<file path="src/rtl/arp_cache.sv">
// IP-to-MAC cache answering MAC lookups; a miss triggers ARP requests with
// timeout and retry. State table: IDLE | accept query ; LOOKUP | compare table ;
// REQUEST | hand target IP to ARP tx ; WAIT | reply or timeout ; RESPOND | hold result
module arp_cache #(
    parameter int CACHE_DEPTH    = 8,
    parameter int TIMEOUT_CYCLES = 20_000_000,
    parameter int RETRY_COUNT    = 3
) (
    input  logic        logic_clk,
    input  logic        logic_rst,
    input  logic        arp_update_valid_in,
    input  logic [31:0] arp_update_ip_in,
    input  logic [47:0] arp_update_mac_in,
    input  logic [31:0] arp_query_ip_in,
    input  logic        arp_query_valid_in,
    output logic        arp_query_ready_out,
    output logic [47:0] arp_response_mac_out,
    output logic        arp_response_valid_out,
    input  logic        arp_response_ready_in,
    output logic        arp_response_err_out,
    output logic        trig_arp_qvalid_out,
    output logic [31:0] trig_arp_ip_out,
    input  logic        trig_arp_qready_in
);
    localparam int PTR_W   = $clog2(CACHE_DEPTH);
    localparam int RETRY_W = $clog2(RETRY_COUNT + 1);
    localparam int TIMER_W = (TIMEOUT_CYCLES > 1) ? $clog2(TIMEOUT_CYCLES) : 1;
    localparam logic [TIMER_W-1:0] TIMER_LAST = TIMER_W'(TIMEOUT_CYCLES - 1);

    typedef enum logic [2:0] {IDLE, LOOKUP, REQUEST, WAIT, RESPOND} state_t;

    logic [CACHE_DEPTH-1:0] entry_valid;
    logic [31:0]            entry_ip  [CACHE_DEPTH];
    logic [47:0]            entry_mac [CACHE_DEPTH];
    logic [PTR_W-1:0]       wr_ptr;

    state_t             state;
    logic [31:0]        query_ip;
    logic [RETRY_W-1:0] retry;
    logic [TIMER_W-1:0] timer;

    logic               upd_hit;
    logic [PTR_W-1:0]   upd_idx;
    logic               lk_hit;
    logic [47:0]        lk_mac;

    // Entries never hold duplicate IPs, so OR-reducing the matching MACs is exact.
    always_comb begin
        upd_hit = 1'b0;
        upd_idx = '0;
        lk_hit  = (query_ip == 32'hFFFF_FFFF);
        lk_mac  = lk_hit ? 48'hFFFF_FFFF_FFFF : 48'h0;
        for (int i = 0; i < CACHE_DEPTH; i++) begin
            if (entry_valid[i] && entry_ip[i] == arp_update_ip_in) begin
                upd_hit = 1'b1;
                upd_idx = PTR_W'(i);
            end
            if (entry_valid[i] && entry_ip[i] == query_ip) begin
                lk_hit = 1'b1;
                lk_mac = lk_mac | entry_mac[i];
            end
        end
    end

    always_ff @(posedge logic_clk) begin
        if (logic_rst) begin
            entry_valid <= '0;
            wr_ptr      <= '0;
        end else if (arp_update_valid_in && arp_update_ip_in != 32'h0) begin
            if (upd_hit) begin
                entry_mac[upd_idx] <= arp_update_mac_in;
            end else begin
                entry_valid[wr_ptr] <= 1'b1;
                entry_ip[wr_ptr]    <= arp_update_ip_in;
                entry_mac[wr_ptr]   <= arp_update_mac_in;
                wr_ptr              <= wr_ptr + PTR_W'(1);
            end
        end
    end

    always_ff @(posedge logic_clk) begin
        if (logic_rst) begin
            state                  <= IDLE;
            query_ip               <= '0;
            retry                  <= '0;
            timer                  <= '0;
            arp_query_ready_out    <= 1'b0;
            arp_response_valid_out <= 1'b0;
            arp_response_mac_out   <= '0;
            arp_response_err_out   <= 1'b0;
            trig_arp_qvalid_out    <= 1'b0;
            trig_arp_ip_out        <= '0;
        end else begin
            case (state)
                IDLE: begin
                    arp_query_ready_out <= 1'b1;
                    if (arp_query_valid_in && arp_query_ready_out) begin
                        arp_query_ready_out <= 1'b0;
                        query_ip            <= arp_query_ip_in;
                        state               <= LOOKUP;
                    end
                end
                LOOKUP: begin
                    if (lk_hit) begin
                        arp_response_mac_out <= lk_mac;
                        arp_response_err_out <= 1'b0;
                        state                <= RESPOND;
                    end else begin
                        retry               <= '0;
                        trig_arp_qvalid_out <= 1'b1;
                        trig_arp_ip_out     <= query_ip;
                        state               <= REQUEST;
                    end
                end
                REQUEST: begin
                    if (trig_arp_qready_in) begin
                        trig_arp_qvalid_out <= 1'b0;
                        timer               <= '0;
                        state               <= WAIT;
                    end
                end
                WAIT: begin
                    // A reply landing on the timeout cycle still counts as a hit.
                    if (lk_hit) begin
                        arp_response_mac_out <= lk_mac;
                        arp_response_err_out <= 1'b0;
                        state                <= RESPOND;
                    end else if (timer == TIMER_LAST) begin
                        if (int'(retry) + 1 < RETRY_COUNT) begin
                            retry               <= retry + RETRY_W'(1);
                            trig_arp_qvalid_out <= 1'b1;
                            trig_arp_ip_out     <= query_ip;
                            state               <= REQUEST;
                        end else begin
                            arp_response_mac_out <= '0;
                            arp_response_err_out <= 1'b1;
                            state                <= RESPOND;
                        end
                    end else begin
                        timer <= timer + TIMER_W'(1);
                    end
                end
                RESPOND: begin
                    // Valid rises one cycle after entry so a hit answers two edges after accept.
                    if (!arp_response_valid_out) begin
                        arp_response_valid_out <= 1'b1;
                    end else if (arp_response_ready_in) begin
                        arp_response_valid_out <= 1'b0;
                        arp_query_ready_out    <= 1'b1;
                        state                  <= IDLE;
                    end
                end
                default: state <= IDLE;
            endcase
        end
    end
endmodule

</file>
<file path="config.mk">
export PLATFORM = ihp-sg13g2
export DESIGN_NAME = arp_cache
export DESIGN_NICKNAME = d
export VERILOG_FILES = /design/src/rtl/arp_cache.sv
export SDC_FILE = /design/constraint.sdc
export NUM_CORES = 1
export LEC_CHECK = 0
export ABC_AREA = 1
export BUFFER_PORTS_ARGS = -buffer_cell sg13g2_buf_2
export CAP_MARGIN = 10
export CORE_ASPECT_RATIO = 1.25
export CORE_MARGIN = 18
export CORE_UTILIZATION = 50
export CTS_CLUSTER_DIAMETER = 30
export DETAILED_ROUTE_END_ITERATION = 12
export PLACE_DENSITY = 0.68
export SETUP_SLACK_MARGIN = 0.2
export SYNTH_ARGS = -nofsm -noshare
export SYNTH_HDL_FRONTEND = slang
export SYNTH_SLANG_ARGS = --single-unit
</file>
<file path="constraint.sdc">
create_clock -name logic_clk -period 3.6 [get_ports logic_clk]
set_input_delay 0.54 -clock logic_clk [delete_from_list [all_inputs] [get_ports logic_clk]]
set_output_delay 0.54 -clock logic_clk [all_outputs]
set_load 0.01 [all_outputs]
</file>
==> results of run 1 <==
per-layer routing:
metal,track usage,up-vias
Metal2,0.393,23827
Metal3,0.243,3955
Metal1,-,24382
Metal4,0.0533,398
Metal5,0.00202,-
power by group through the flow:
stage / clock network [mW] / registers (mW) / logic, mW
final: 16.8 / 14.1 / 4.48
after global routing: 17.2 / 14.1 / 4.79
after CTS: 16.8 / 14.0 / 4.27
after detailed placement: 0 / 14.1 / 4.23
after global placement: 0 / 14.1 / 4.18
after floorplan: 0 / 13.6 / 3.23
worst max-delay path, delay by kind of cell (launching register included):
kind / cells / cell delay, ns
buffers and inverters: 5 / 1.44
DFF: 1 / 0.43
AOI/OAI and AO/OA: 1 / 0.11
and+or+nand+nor: 8 / 0.87
xor gates and xnor gates: 1 / 0.21
registers in the layout (all words and copies together), names as in the netlist, 2 cells and up:
signal and cells:
arp_response_mac_out 48, entry_ip 256, entry_mac 384, entry_valid 8
query_ip 32, retry 2, state 3, timer 25
trig_arp_ip_out 32, wr_ptr 3
worst max-delay path by stage:
stage	endpoint	slack (ns)	cells after the start
CTS	arp_response_mac_out[12]$_SDFFE_PP0P_	0.50	19
global placement	entry_ip[7][27]$_DFFE_PP_	0.21	18
global route	trig_arp_ip_out[29]$_SDFFE_PP0P_	0.22	18
finish	arp_response_mac_out[8]$_SDFFE_PP0P_	0.38	15
floorplan	entry_mac[0][28]$_DFFE_PP_	1.47	20
detailed placement	entry_ip[7][6]$_DFFE_PP_	0.23	18
cell families (layout without fill, tap and decap cells):
family | count (synthesis) | count (layout)
flip-flops | 797 | 797
other | 1 | 797
XOR/XNOR | 165 | 165
buffers and inverters | 1147 | 1758
AO/OA/AOI/OAI | 710 | 710
AND/OR/NAND/NOR | 4049 | 4049
synth_stat cells, types with 116 or more instances:
library cell / count
xnor2_1: 116
dfrbpq_1: 797
o21ai_1: 422
nand3_1: 508
buf_2: 204
a21oi_1: 170
nor3_1: 180
nor2_1: 720
nand4_1: 142
buf_1: 245
nand2_1: 2110
inv_1: 444
layout make-up:
cell class	count	area (µm²)
Multi-Input combinational cell	4924	41400
Fill cell	9617	69100
Clock inverter	108	811
Tie cell	797	5780
Sequential cell	797	39000
Inverter	494	2870
Timing Repair Buffer	826	7000
Clock buffer	330	13900
==> results.yml, run 1 <==
outcome:
  status: "complete, but fails checks"
  violations: "max-fanout violations"
timing:
  fin_tns_setup_ns: 0
  clock.fmax_mhz: 311
  setup_ws_ns: 0.383
  hold_ws_ns: 0.281
  drv_fanout: 1
  slew-limit-headroom: 0.726
  final.setup_skew_ns: 0.0178
  hold_viol: 0
  finalSetupViolCount: 0
  slew_viol_final: 0
  finalCritPeriodShare: 0.894
  rsz0062_at_grt: "false"
  worst_slew_pin_slew_ns: 0.688
  post-route-min-period_ns: 3.22
route:
  vias_per_cell: 6.35
  drtIter0Drc: 5499
  dr.max_layer_used: "Metal5"
  wl_metal3_mm: 111
  avgRoutedWirePerCell_um: 34.6
  vias: 52562
  dr_wl_metal4_mm: 47.1
  routed_wl_mm: 286
  ant_nets: 0
  drt-metal2-wl_mm: 125
  drt-pass1-iter-count: 6
  drc: 0
worst_hold_path:
  hold_depth: 2
  worstHoldStart: "entry_mac[4][33]$_DFFE_PP_"
  holdPathEnd: "entry_mac[4][33]$_DFFE_PP_"
  hold_path.class: "reg -> reg"
grt:
  grtUsageTotal: 0.169
  grt_pass1_vias: 48674
  grt_pass1_wl_mm: 404
  grt_max_degree: 17
  antenna_found_initial: 1
  grt-ovfl-total: 0
yosys:
  synth_top_area_share: 0.430
  synth_simple_gate_area_frac: 0.355
  yosysTopAreaCell: "dfrbpq_1"
  synth_area_um2: 90800
  yosysWarnings: 1
  synthMuxAreaShare: 0
  yosys.cell_types.count: 35
  synth_xor_area_frac: 0.0264
  synth.area.top_cells: "dfrbpq_1, nand2_1, nor2_1"
  synth_compound_area_frac: 0.0746
  synth_cells: 6869
  synth-seq-area-share: 0.430
  synth_area_per_cell_um2: 13.2
  synth-main-ff-cell: "dfrbpq_1"
  synth.ff_latch_count: 797
  synth_comb_area_leader: "simple AND/OR/NAND/NOR gates"
worst_setup_path:
  critPathRequiredTime_ns: 3.90
  reg2regPathDepth: 15
  cp-start-kind: "flip-flop"
  path_max_fanout: 8
  path_cells: "buf_1 -> xnor2_1 -> nand3b_1 -> nor3_1 -> nand2_1 -> nor2_1 -> buf_2 -> buf_1 -> buf_1 -> buf_1 -> a22oi_1 -> and2_1 -> nand3_1 -> nor2_1 -> nor2_1"
  crit_path_top_delay_cell: "dfrbpq_1"
  crit_path_start: "query_ip[4]$_SDFFE_PP0P_"
  cp_common_cell: "buf_1"
  max_stage_delay_ns: 0.43
  rrSetupSlack_ns: 0.38
  worst_ep_arrival_time_ns: 3.52
  timing.rr.end: "arp_response_mac_out[8]$_SDFFE_PP0P_"
  crit_type: "reg -> reg"
  reg2reg_from: "query_ip[4]$_SDFFE_PP0P_"
  critPathCaptureType: "flip-flop"
die:
  rows: 125
  ios: 202
  initial_core_util: 0.505
  tap_cells: 0
  fp.coreArea_um2: 180000
  die_x_um: 417
  die_h_um: 513
  dieArea_um2: 214000
power:
  power_mw: 35.3
  p_comb_frac: 0.127
  seqPwrFrac: 0.398
  p_int_mw: 27.2
  p_per_area_nw_per_um2: 319
  static-leakage-power_nw: 5010
  p_sw_mw: 8.14
  clockPowerShare: 0.475
  ir_worst_vdd_v: 0.0133
  switching_share: 0.230
clocking:
  clock_path_buffers: 4
  cts_tree: "built"
  cts_resized: 0
  cts_sinks: 797
  cts-buffers-inserted: 262
  clock_latency_ns: 0.44
  cts_setup_buffers: 0
  clk_pin_slew_ns: 0.02
  clockRootBuffer: "buf_16"
  cts_hold_buffers: 0
  h-tree-depth: 5
finish:
  final_layout_size_suffix_gt1_frac: 0.0991
  antenna_cells: 0
  finalCoreUtilization: 0.616
  design_area_um2: 111000
  area_growth_pct: 21.9
  layout.cells.most_common: "nand2_1"
  finalNetCount: 8220
  final_cell_count_no_fill: 8276
  layout_common_cells: "nand2_1, dfrbpq_1, tiehi"
placed_design:
  placed_area_um2: 96100
  dp_cells: 7838
  dp_slack_ns: 0.227
  hpwl_mm: 224
  io_buffers: 201
  gp_congestion: 0.743
run:
  max-cap-violations: 0
Power figures use the tool's default switching activity.
==> inputs of run 2 (changes only) <==
CELL_PAD_IN_SITES_DETAIL_PLACEMENT = 1   (was default)
CELL_PAD_IN_SITES_GLOBAL_PLACEMENT = 1   (was default)
CORE_UTILIZATION = 52   (was 50)
PLACE_DENSITY = default   (was 0.68)
PLACE_DENSITY_LB_ADDON = 0.1   (was default)
REMOVE_ABC_BUFFERS = 1   (was default)
==> results.yml, run 2 (synthesized netlist as in run 1, its figures left out) <==
finish:
  largest-register: "entry_mac"
  layout_common_cells: "nand2_1, dfrbpq_1, tiehi"
  fillers: 12091
  finalNetCount: 8239
  area_growth_pct: 22.2
  layout.cells.most_common: "nand2_1"
  final_layout_size_suffix_gt1_frac: 0.106
  design_area_um2: 111000
  seqCellArea_um2: 39000
  reg_top3: "entry_mac: 384 flops, entry_ip: 256 flops, arp_response_mac_out: 48 flops"
  finalCoreUtilization: 0.639
  multi_input_area_um2: 41400
  largest_reg_flops: 384
  antenna_cells: 0
clocking:
  cts-buffers-inserted: 266
  cts_tree: "built"
  h-tree-depth: 5
  clock_latency_ns: 0.44
  cts_sinks: 797
  clock_path_buffers: 4
  clk_pin_slew_ns: 0.02
  clockRootBuffer: "buf_16"
route:
  ant_nets: 0
  vias_per_cell: 6.61
  drtIter0Drc: 5645
  drc: 0
  avgRoutedWirePerCell_um: 40.0
  vias: 54786
  routed_wl_mm: 332
  drt-pass1-iter-count: 5
die:
  die_x_um: 410
  initial_core_util: 0.523
  dieArea_um2: 206000
  rows: 123
  tap_cells: 0
  fp.coreArea_um2: 174000
  die_h_um: 503
  ios: 202
worst_hold_path:
  hold_path.class: "reg -> reg"
  hold_depth: 2
timing:
  worst_slew_pin_slew_ns: 0.644
  rsz0062_at_grt: "false"
  slew_viol_final: 0
  final.setup_skew_ns: 0.0216
  slew-limit-headroom: 0.743
  fin_tns_setup_ns: 0
  drv_fanout: 1
  finalCritPeriodShare: 0.905
  hold_viol: 0
  finalSetupViolCount: 0
  clock.fmax_mhz: 307
  hold_ws_ns: 0.283
  post-route-min-period_ns: 3.26
grt:
  antenna_found_initial: 0
  grtUsageTotal: 0.204
  grt-ovfl-total: 0
  grt_pass1_vias: 52595
  grt_max_degree: 17
  grt_pass1_wl_mm: 465
power:
  seqPwrFrac: 0.400
  p_sw_mw: 8.54
  clockPowerShare: 0.466
  static-leakage-power_nw: 3700
  switching_share: 0.242
  ir_worst_vdd_v: 0.00928
  p_int_mw: 26.8
  p_comb_frac: 0.134
  p_per_area_nw_per_um2: 318
worst_setup_path:
  critPathCaptureType: "flip-flop"
  reg2regPathDepth: 17
  crit_type: "reg -> reg"
  worst_ep_arrival_time_ns: 3.56
  cp-start-kind: "flip-flop"
  crit_path_top_delay_cell: "buf_1"
  cp_common_cell: "nand2_1"
  max_stage_delay_ns: 0.34
  path_max_fanout: 6
  critPathRequiredTime_ns: 3.90
  path_cells: "buf_1 -> buf_1 -> nand2_1 -> nand3_1 -> nor4_1 -> nand2_1 -> nor2_1 -> nand2_1 -> nand2_1 -> nor2_1 -> nand3_1 -> nor2_1 -> nand2_1 -> buf_2 -> buf_2 -> nor2_1 -> nor3_1"
placed_design:
  hpwl_mm: 243
  placed_area_um2: 96800
  io_buffers: 201
  gp_congestion: 0.677
outcome:
  violations: "max-fanout violations"
  status: "complete, but fails checks"
run:
  max-cap-violations: 0
-- run 2: cell count changes in the layout (fill, tap and decap cells not counted), sizes merged --
cell,change
inv,+13
buf,-4
-- run 2: stage by stage --
stage	setup slack, ns	power, mW	instances
detailed placement	0.191	18.5	7853
global route	0.249	36.0	8285
global placement	0.298	18.4	7853
CTS	0.337	34.9	8285
finish	0.340	35.3	8285
floorplan	-2.96	16.3	7012
-- run 2: worst paths after layout --
kind	startpoint	end	slack (ns)
setup / recovery	query_ip[1]$_SDFFE_PP0P_	trig_arp_ip_out[0]$_SDFFE_PP0P_	0.34
hold / removal	entry_mac[4][19]$_DFFE_PP_	entry_mac[4][19]$_DFFE_PP_	0.28
setup reg to reg	query_ip[1]$_SDFFE_PP0P_	trig_arp_ip_out[0]$_SDFFE_PP0P_	0.34
hold reg to reg	entry_mac[4][19]$_DFFE_PP_	entry_mac[4][19]$_DFFE_PP_	0.28
-- run 2: repair_timing --
item,CTS,global route
setup buffers,0,0
resized for setup,0,1
endpoints found under the setup margin,0,36
hold buffers,0,0
-- run 2: critical path: cells and delay by family, from the launching register on --
| family | cells | cell delay [ns] |
|---|---|---|
| buffers and inverters | 4 | 0.92 |
| DFF | 1 | 0.26 |
| and+or+nand+nor | 13 | 1.93 |
-- run 2: power by group through the flow --
stage	Combinational [mW]	Sequential [mW]	Clock, mW
6_report	4.74	14.1	16.4
5_1_grt	5.04	14.2	16.8
4_1_cts	4.50	14.1	16.4
3_5_place_dp	4.40	14.1	0
3_3_place_gp	4.29	14.1	0
2_1_floorplan	2.54	13.8	0
-- run 2: metal layers --
metal,track usage,vias to the layer above,routed length (µm)
Metal4,0.0547,318,47100
Metal3,0.294,4021,131000
Metal5,0.00282,-,3610
Metal2,0.486,26043,150000
Metal1,-,24404,-
-- run 2: layout make-up --
| type | count | area share |
|---|---|---|
| tie | 797 | 0.0521 |
| clock inverter | 121 | 0.00786 |
| sequential | 797 | 0.352 |
| timing repair buffer | 841 | 0.0691 |
| multi-input combinational | 4924 | 0.373 |
| inverter | 494 | 0.0258 |
| clock buffer | 311 | 0.120 |
==> inputs of run 3 (changes only) <==
==> constraint.sdc (replaced) <==
create_clock -name logic_clk -period 3.6 [get_ports logic_clk]
set_input_delay 0.72 -clock logic_clk [delete_from_list [all_inputs] [get_ports logic_clk]]
set_output_delay 0.72 -clock logic_clk [all_outputs]
set_load 0.01 [all_outputs]
==> results.yml, run 3 (synthesized netlist as in run 1, its figures left out) <==
worst_setup_path:
  critPathCaptureType: "flip-flop"
  crit_type: "in -> reg"
  reg2reg_from: "query_ip[7]$_SDFFE_PP0P_"
  reg2regPathDepth: 15
  timing.rr.end: "arp_response_mac_out[16]$_SDFFE_PP0P_"
  worst_ep_arrival_time_ns: 3.60
  path_max_fanout: 8
  critPathRequiredTime_ns: 3.88
  cp-start-kind: "input pin"
  rrSetupSlack_ns: 0.49
die:
  dieArea_um2: 206000
  die_h_um: 503
  tap_cells: 0
  die_x_um: 410
  rows: 123
  fp.coreArea_um2: 174000
  ios: 202
  initial_core_util: 0.523
clocking:
  cts-buffers-inserted: 266
  clock_path_buffers: 4
  cts_sinks: 797
  cts_tree: "built"
  clockRootBuffer: "buf_16"
  clk_pin_slew_ns: 0.02
  clock_latency_ns: 0.47
  cts_hold_buffers: 0
  h-tree-depth: 5
timing:
  hold_viol: 0
  fin_tns_setup_ns: 0
  finalSetupViolCount: 0
  worst_slew_pin_slew_ns: 0.584
  drv_fanout: 1
  final.setup_skew_ns: 0.0728
  post-route-min-period_ns: 3.32
  rsz0062_at_grt: "false"
  finalCritPeriodShare: 0.922
  slew-limit-headroom: 0.767
  clock.fmax_mhz: 301
  slew_viol_final: 0
grt:
  grt_max_degree: 17
  antenna_found_initial: 0
  grt_pass1_wl_mm: 463
  grt-ovfl-total: 0
  grtUsageTotal: 0.203
  grt_pass1_vias: 52842
finish:
  layout.cells.most_common: "nand2_1"
  layout_common_cells: "nand2_1, dfrbpq_1, tiehi"
  final_layout_size_suffix_gt1_frac: 0.111
  fillers: 12062
  largest-register: "entry_mac"
  design_area_um2: 112000
  reg_top3: "entry_mac: 384 flops, entry_ip: 256 flops, arp_response_mac_out: 48 flops"
  largest_reg_flops: 384
  finalNetCount: 8260
  antenna_cells: 0
  area_growth_pct: 23.2
  finalCoreUtilization: 0.644
placed_design:
  placed_area_um2: 97600
  gp_congestion: 0.676
  hpwl_mm: 243
  io_buffers: 201
power:
  ir_worst_vdd_v: 0.0101
  p_per_area_nw_per_um2: 316
  static-leakage-power_nw: 3660
worst_hold_path:
  worstHoldStart: "entry_mac[2][26]$_DFFE_PP_"
  hold_depth: 2
  holdPathEnd: "entry_mac[2][26]$_DFFE_PP_"
  hold_path.class: "reg -> reg"
route:
  vias_per_cell: 6.60
  drtIter0Drc: 5916
  ant_nets: 0
  drc: 0
  avgRoutedWirePerCell_um: 39.8
  drt-pass1-iter-count: 5
  routed_wl_mm: 331
  vias: 54811
run:
  max-cap-violations: 0
outcome:
  status: "complete, but fails checks"
  violations: "max-fanout violations"
[run 3: per-stage QoR]
stage	hold slack, ns	cells	setup WS, ns	total power [mW]
after floorplan	0.263	7012	-3.14	16.3
after global placement	0.271	7874	0.175	18.4
after detailed placement	0.276	7874	0.0859	18.5
after CTS	0.284	8310	0.436	35.0
after global routing	0.245	8310	0.212	36.1
final	0.283	8310	0.279	35.4
[run 3: worst max-delay path, cell delays in order]
cell	delay [ns]
buf_2	0.11
buf_1	0.19
buf_1	0.37
nor2_1	0.14
nor3_1	0.17
nand3_1	0.11
nor2b_1	0.07
nand3_1	0.23
nand2_1	0.15
nor2_2	0.11
nand4_1	0.10
nand2_1	0.10
nor2_1	0.31
nand2_1	0.29
buf_8	0.16
buf_2	0.13
nand2_1	0.07
nand2_1	0.06
[run 3: how the worst max path moves through the flow]
stage                                   start                               endpoint  slack [ns]  cells past startpoint
floorplan                           logic_rst              entry_mac[1][0]$_DFFE_PP_       -3.14                      6
finish                   arp_update_ip_in[20]             entry_mac[6][11]$_DFFE_PP_        0.28                     18
CTS                 query_ip[20]$_SDFFE_PP0P_   arp_response_mac_out[6]$_SDFFE_PP0P_        0.44                     19
global route         query_ip[3]$_SDFFE_PP0P_  arp_response_mac_out[38]$_SDFFE_PP0P_        0.21                     17
detailed placement       arp_update_ip_in[20]              entry_mac[2][0]$_DFFE_PP_        0.09                     19
global placement         arp_update_ip_in[28]             entry_mac[6][26]$_DFFE_PP_        0.18                     19
[run 3: cell type report]
| class | count | area (µm²) | area share |
|---|---|---|---|
| clock buffers | 310 | 13400 | 0.120 |
| multi-input cells | 4924 | 41400 | 0.370 |
| repair buffers | 862 | 8480 | 0.0757 |
| flip-flops and latches | 797 | 39000 | 0.349 |
| clock inverters | 126 | 864 | 0.00772 |
| inverters | 494 | 2870 | 0.0257 |
| tie cells | 797 | 5780 | 0.0517 |
[run 3: where the power goes]
group	total, mW	switching (mW)	internal [mW]
Combinational	4.74	3.21	1.53
Clock	16.5	4.47	12.0
Sequential	14.1	0.873	13.3
Total	35.4	8.55	26.8
[run 3: timing repair]
item / CTS / global route
setup endpoints to repair: 0 / 27
resized for setup: 0 / 7
setup buffers: 0 / 0
[run 3: layer usage]
layer   wire length (µm)  GRT usage
Metal3            129000      0.290
Metal2            148000      0.474
Metal5              5020    0.00392
Metal4             48900     0.0649
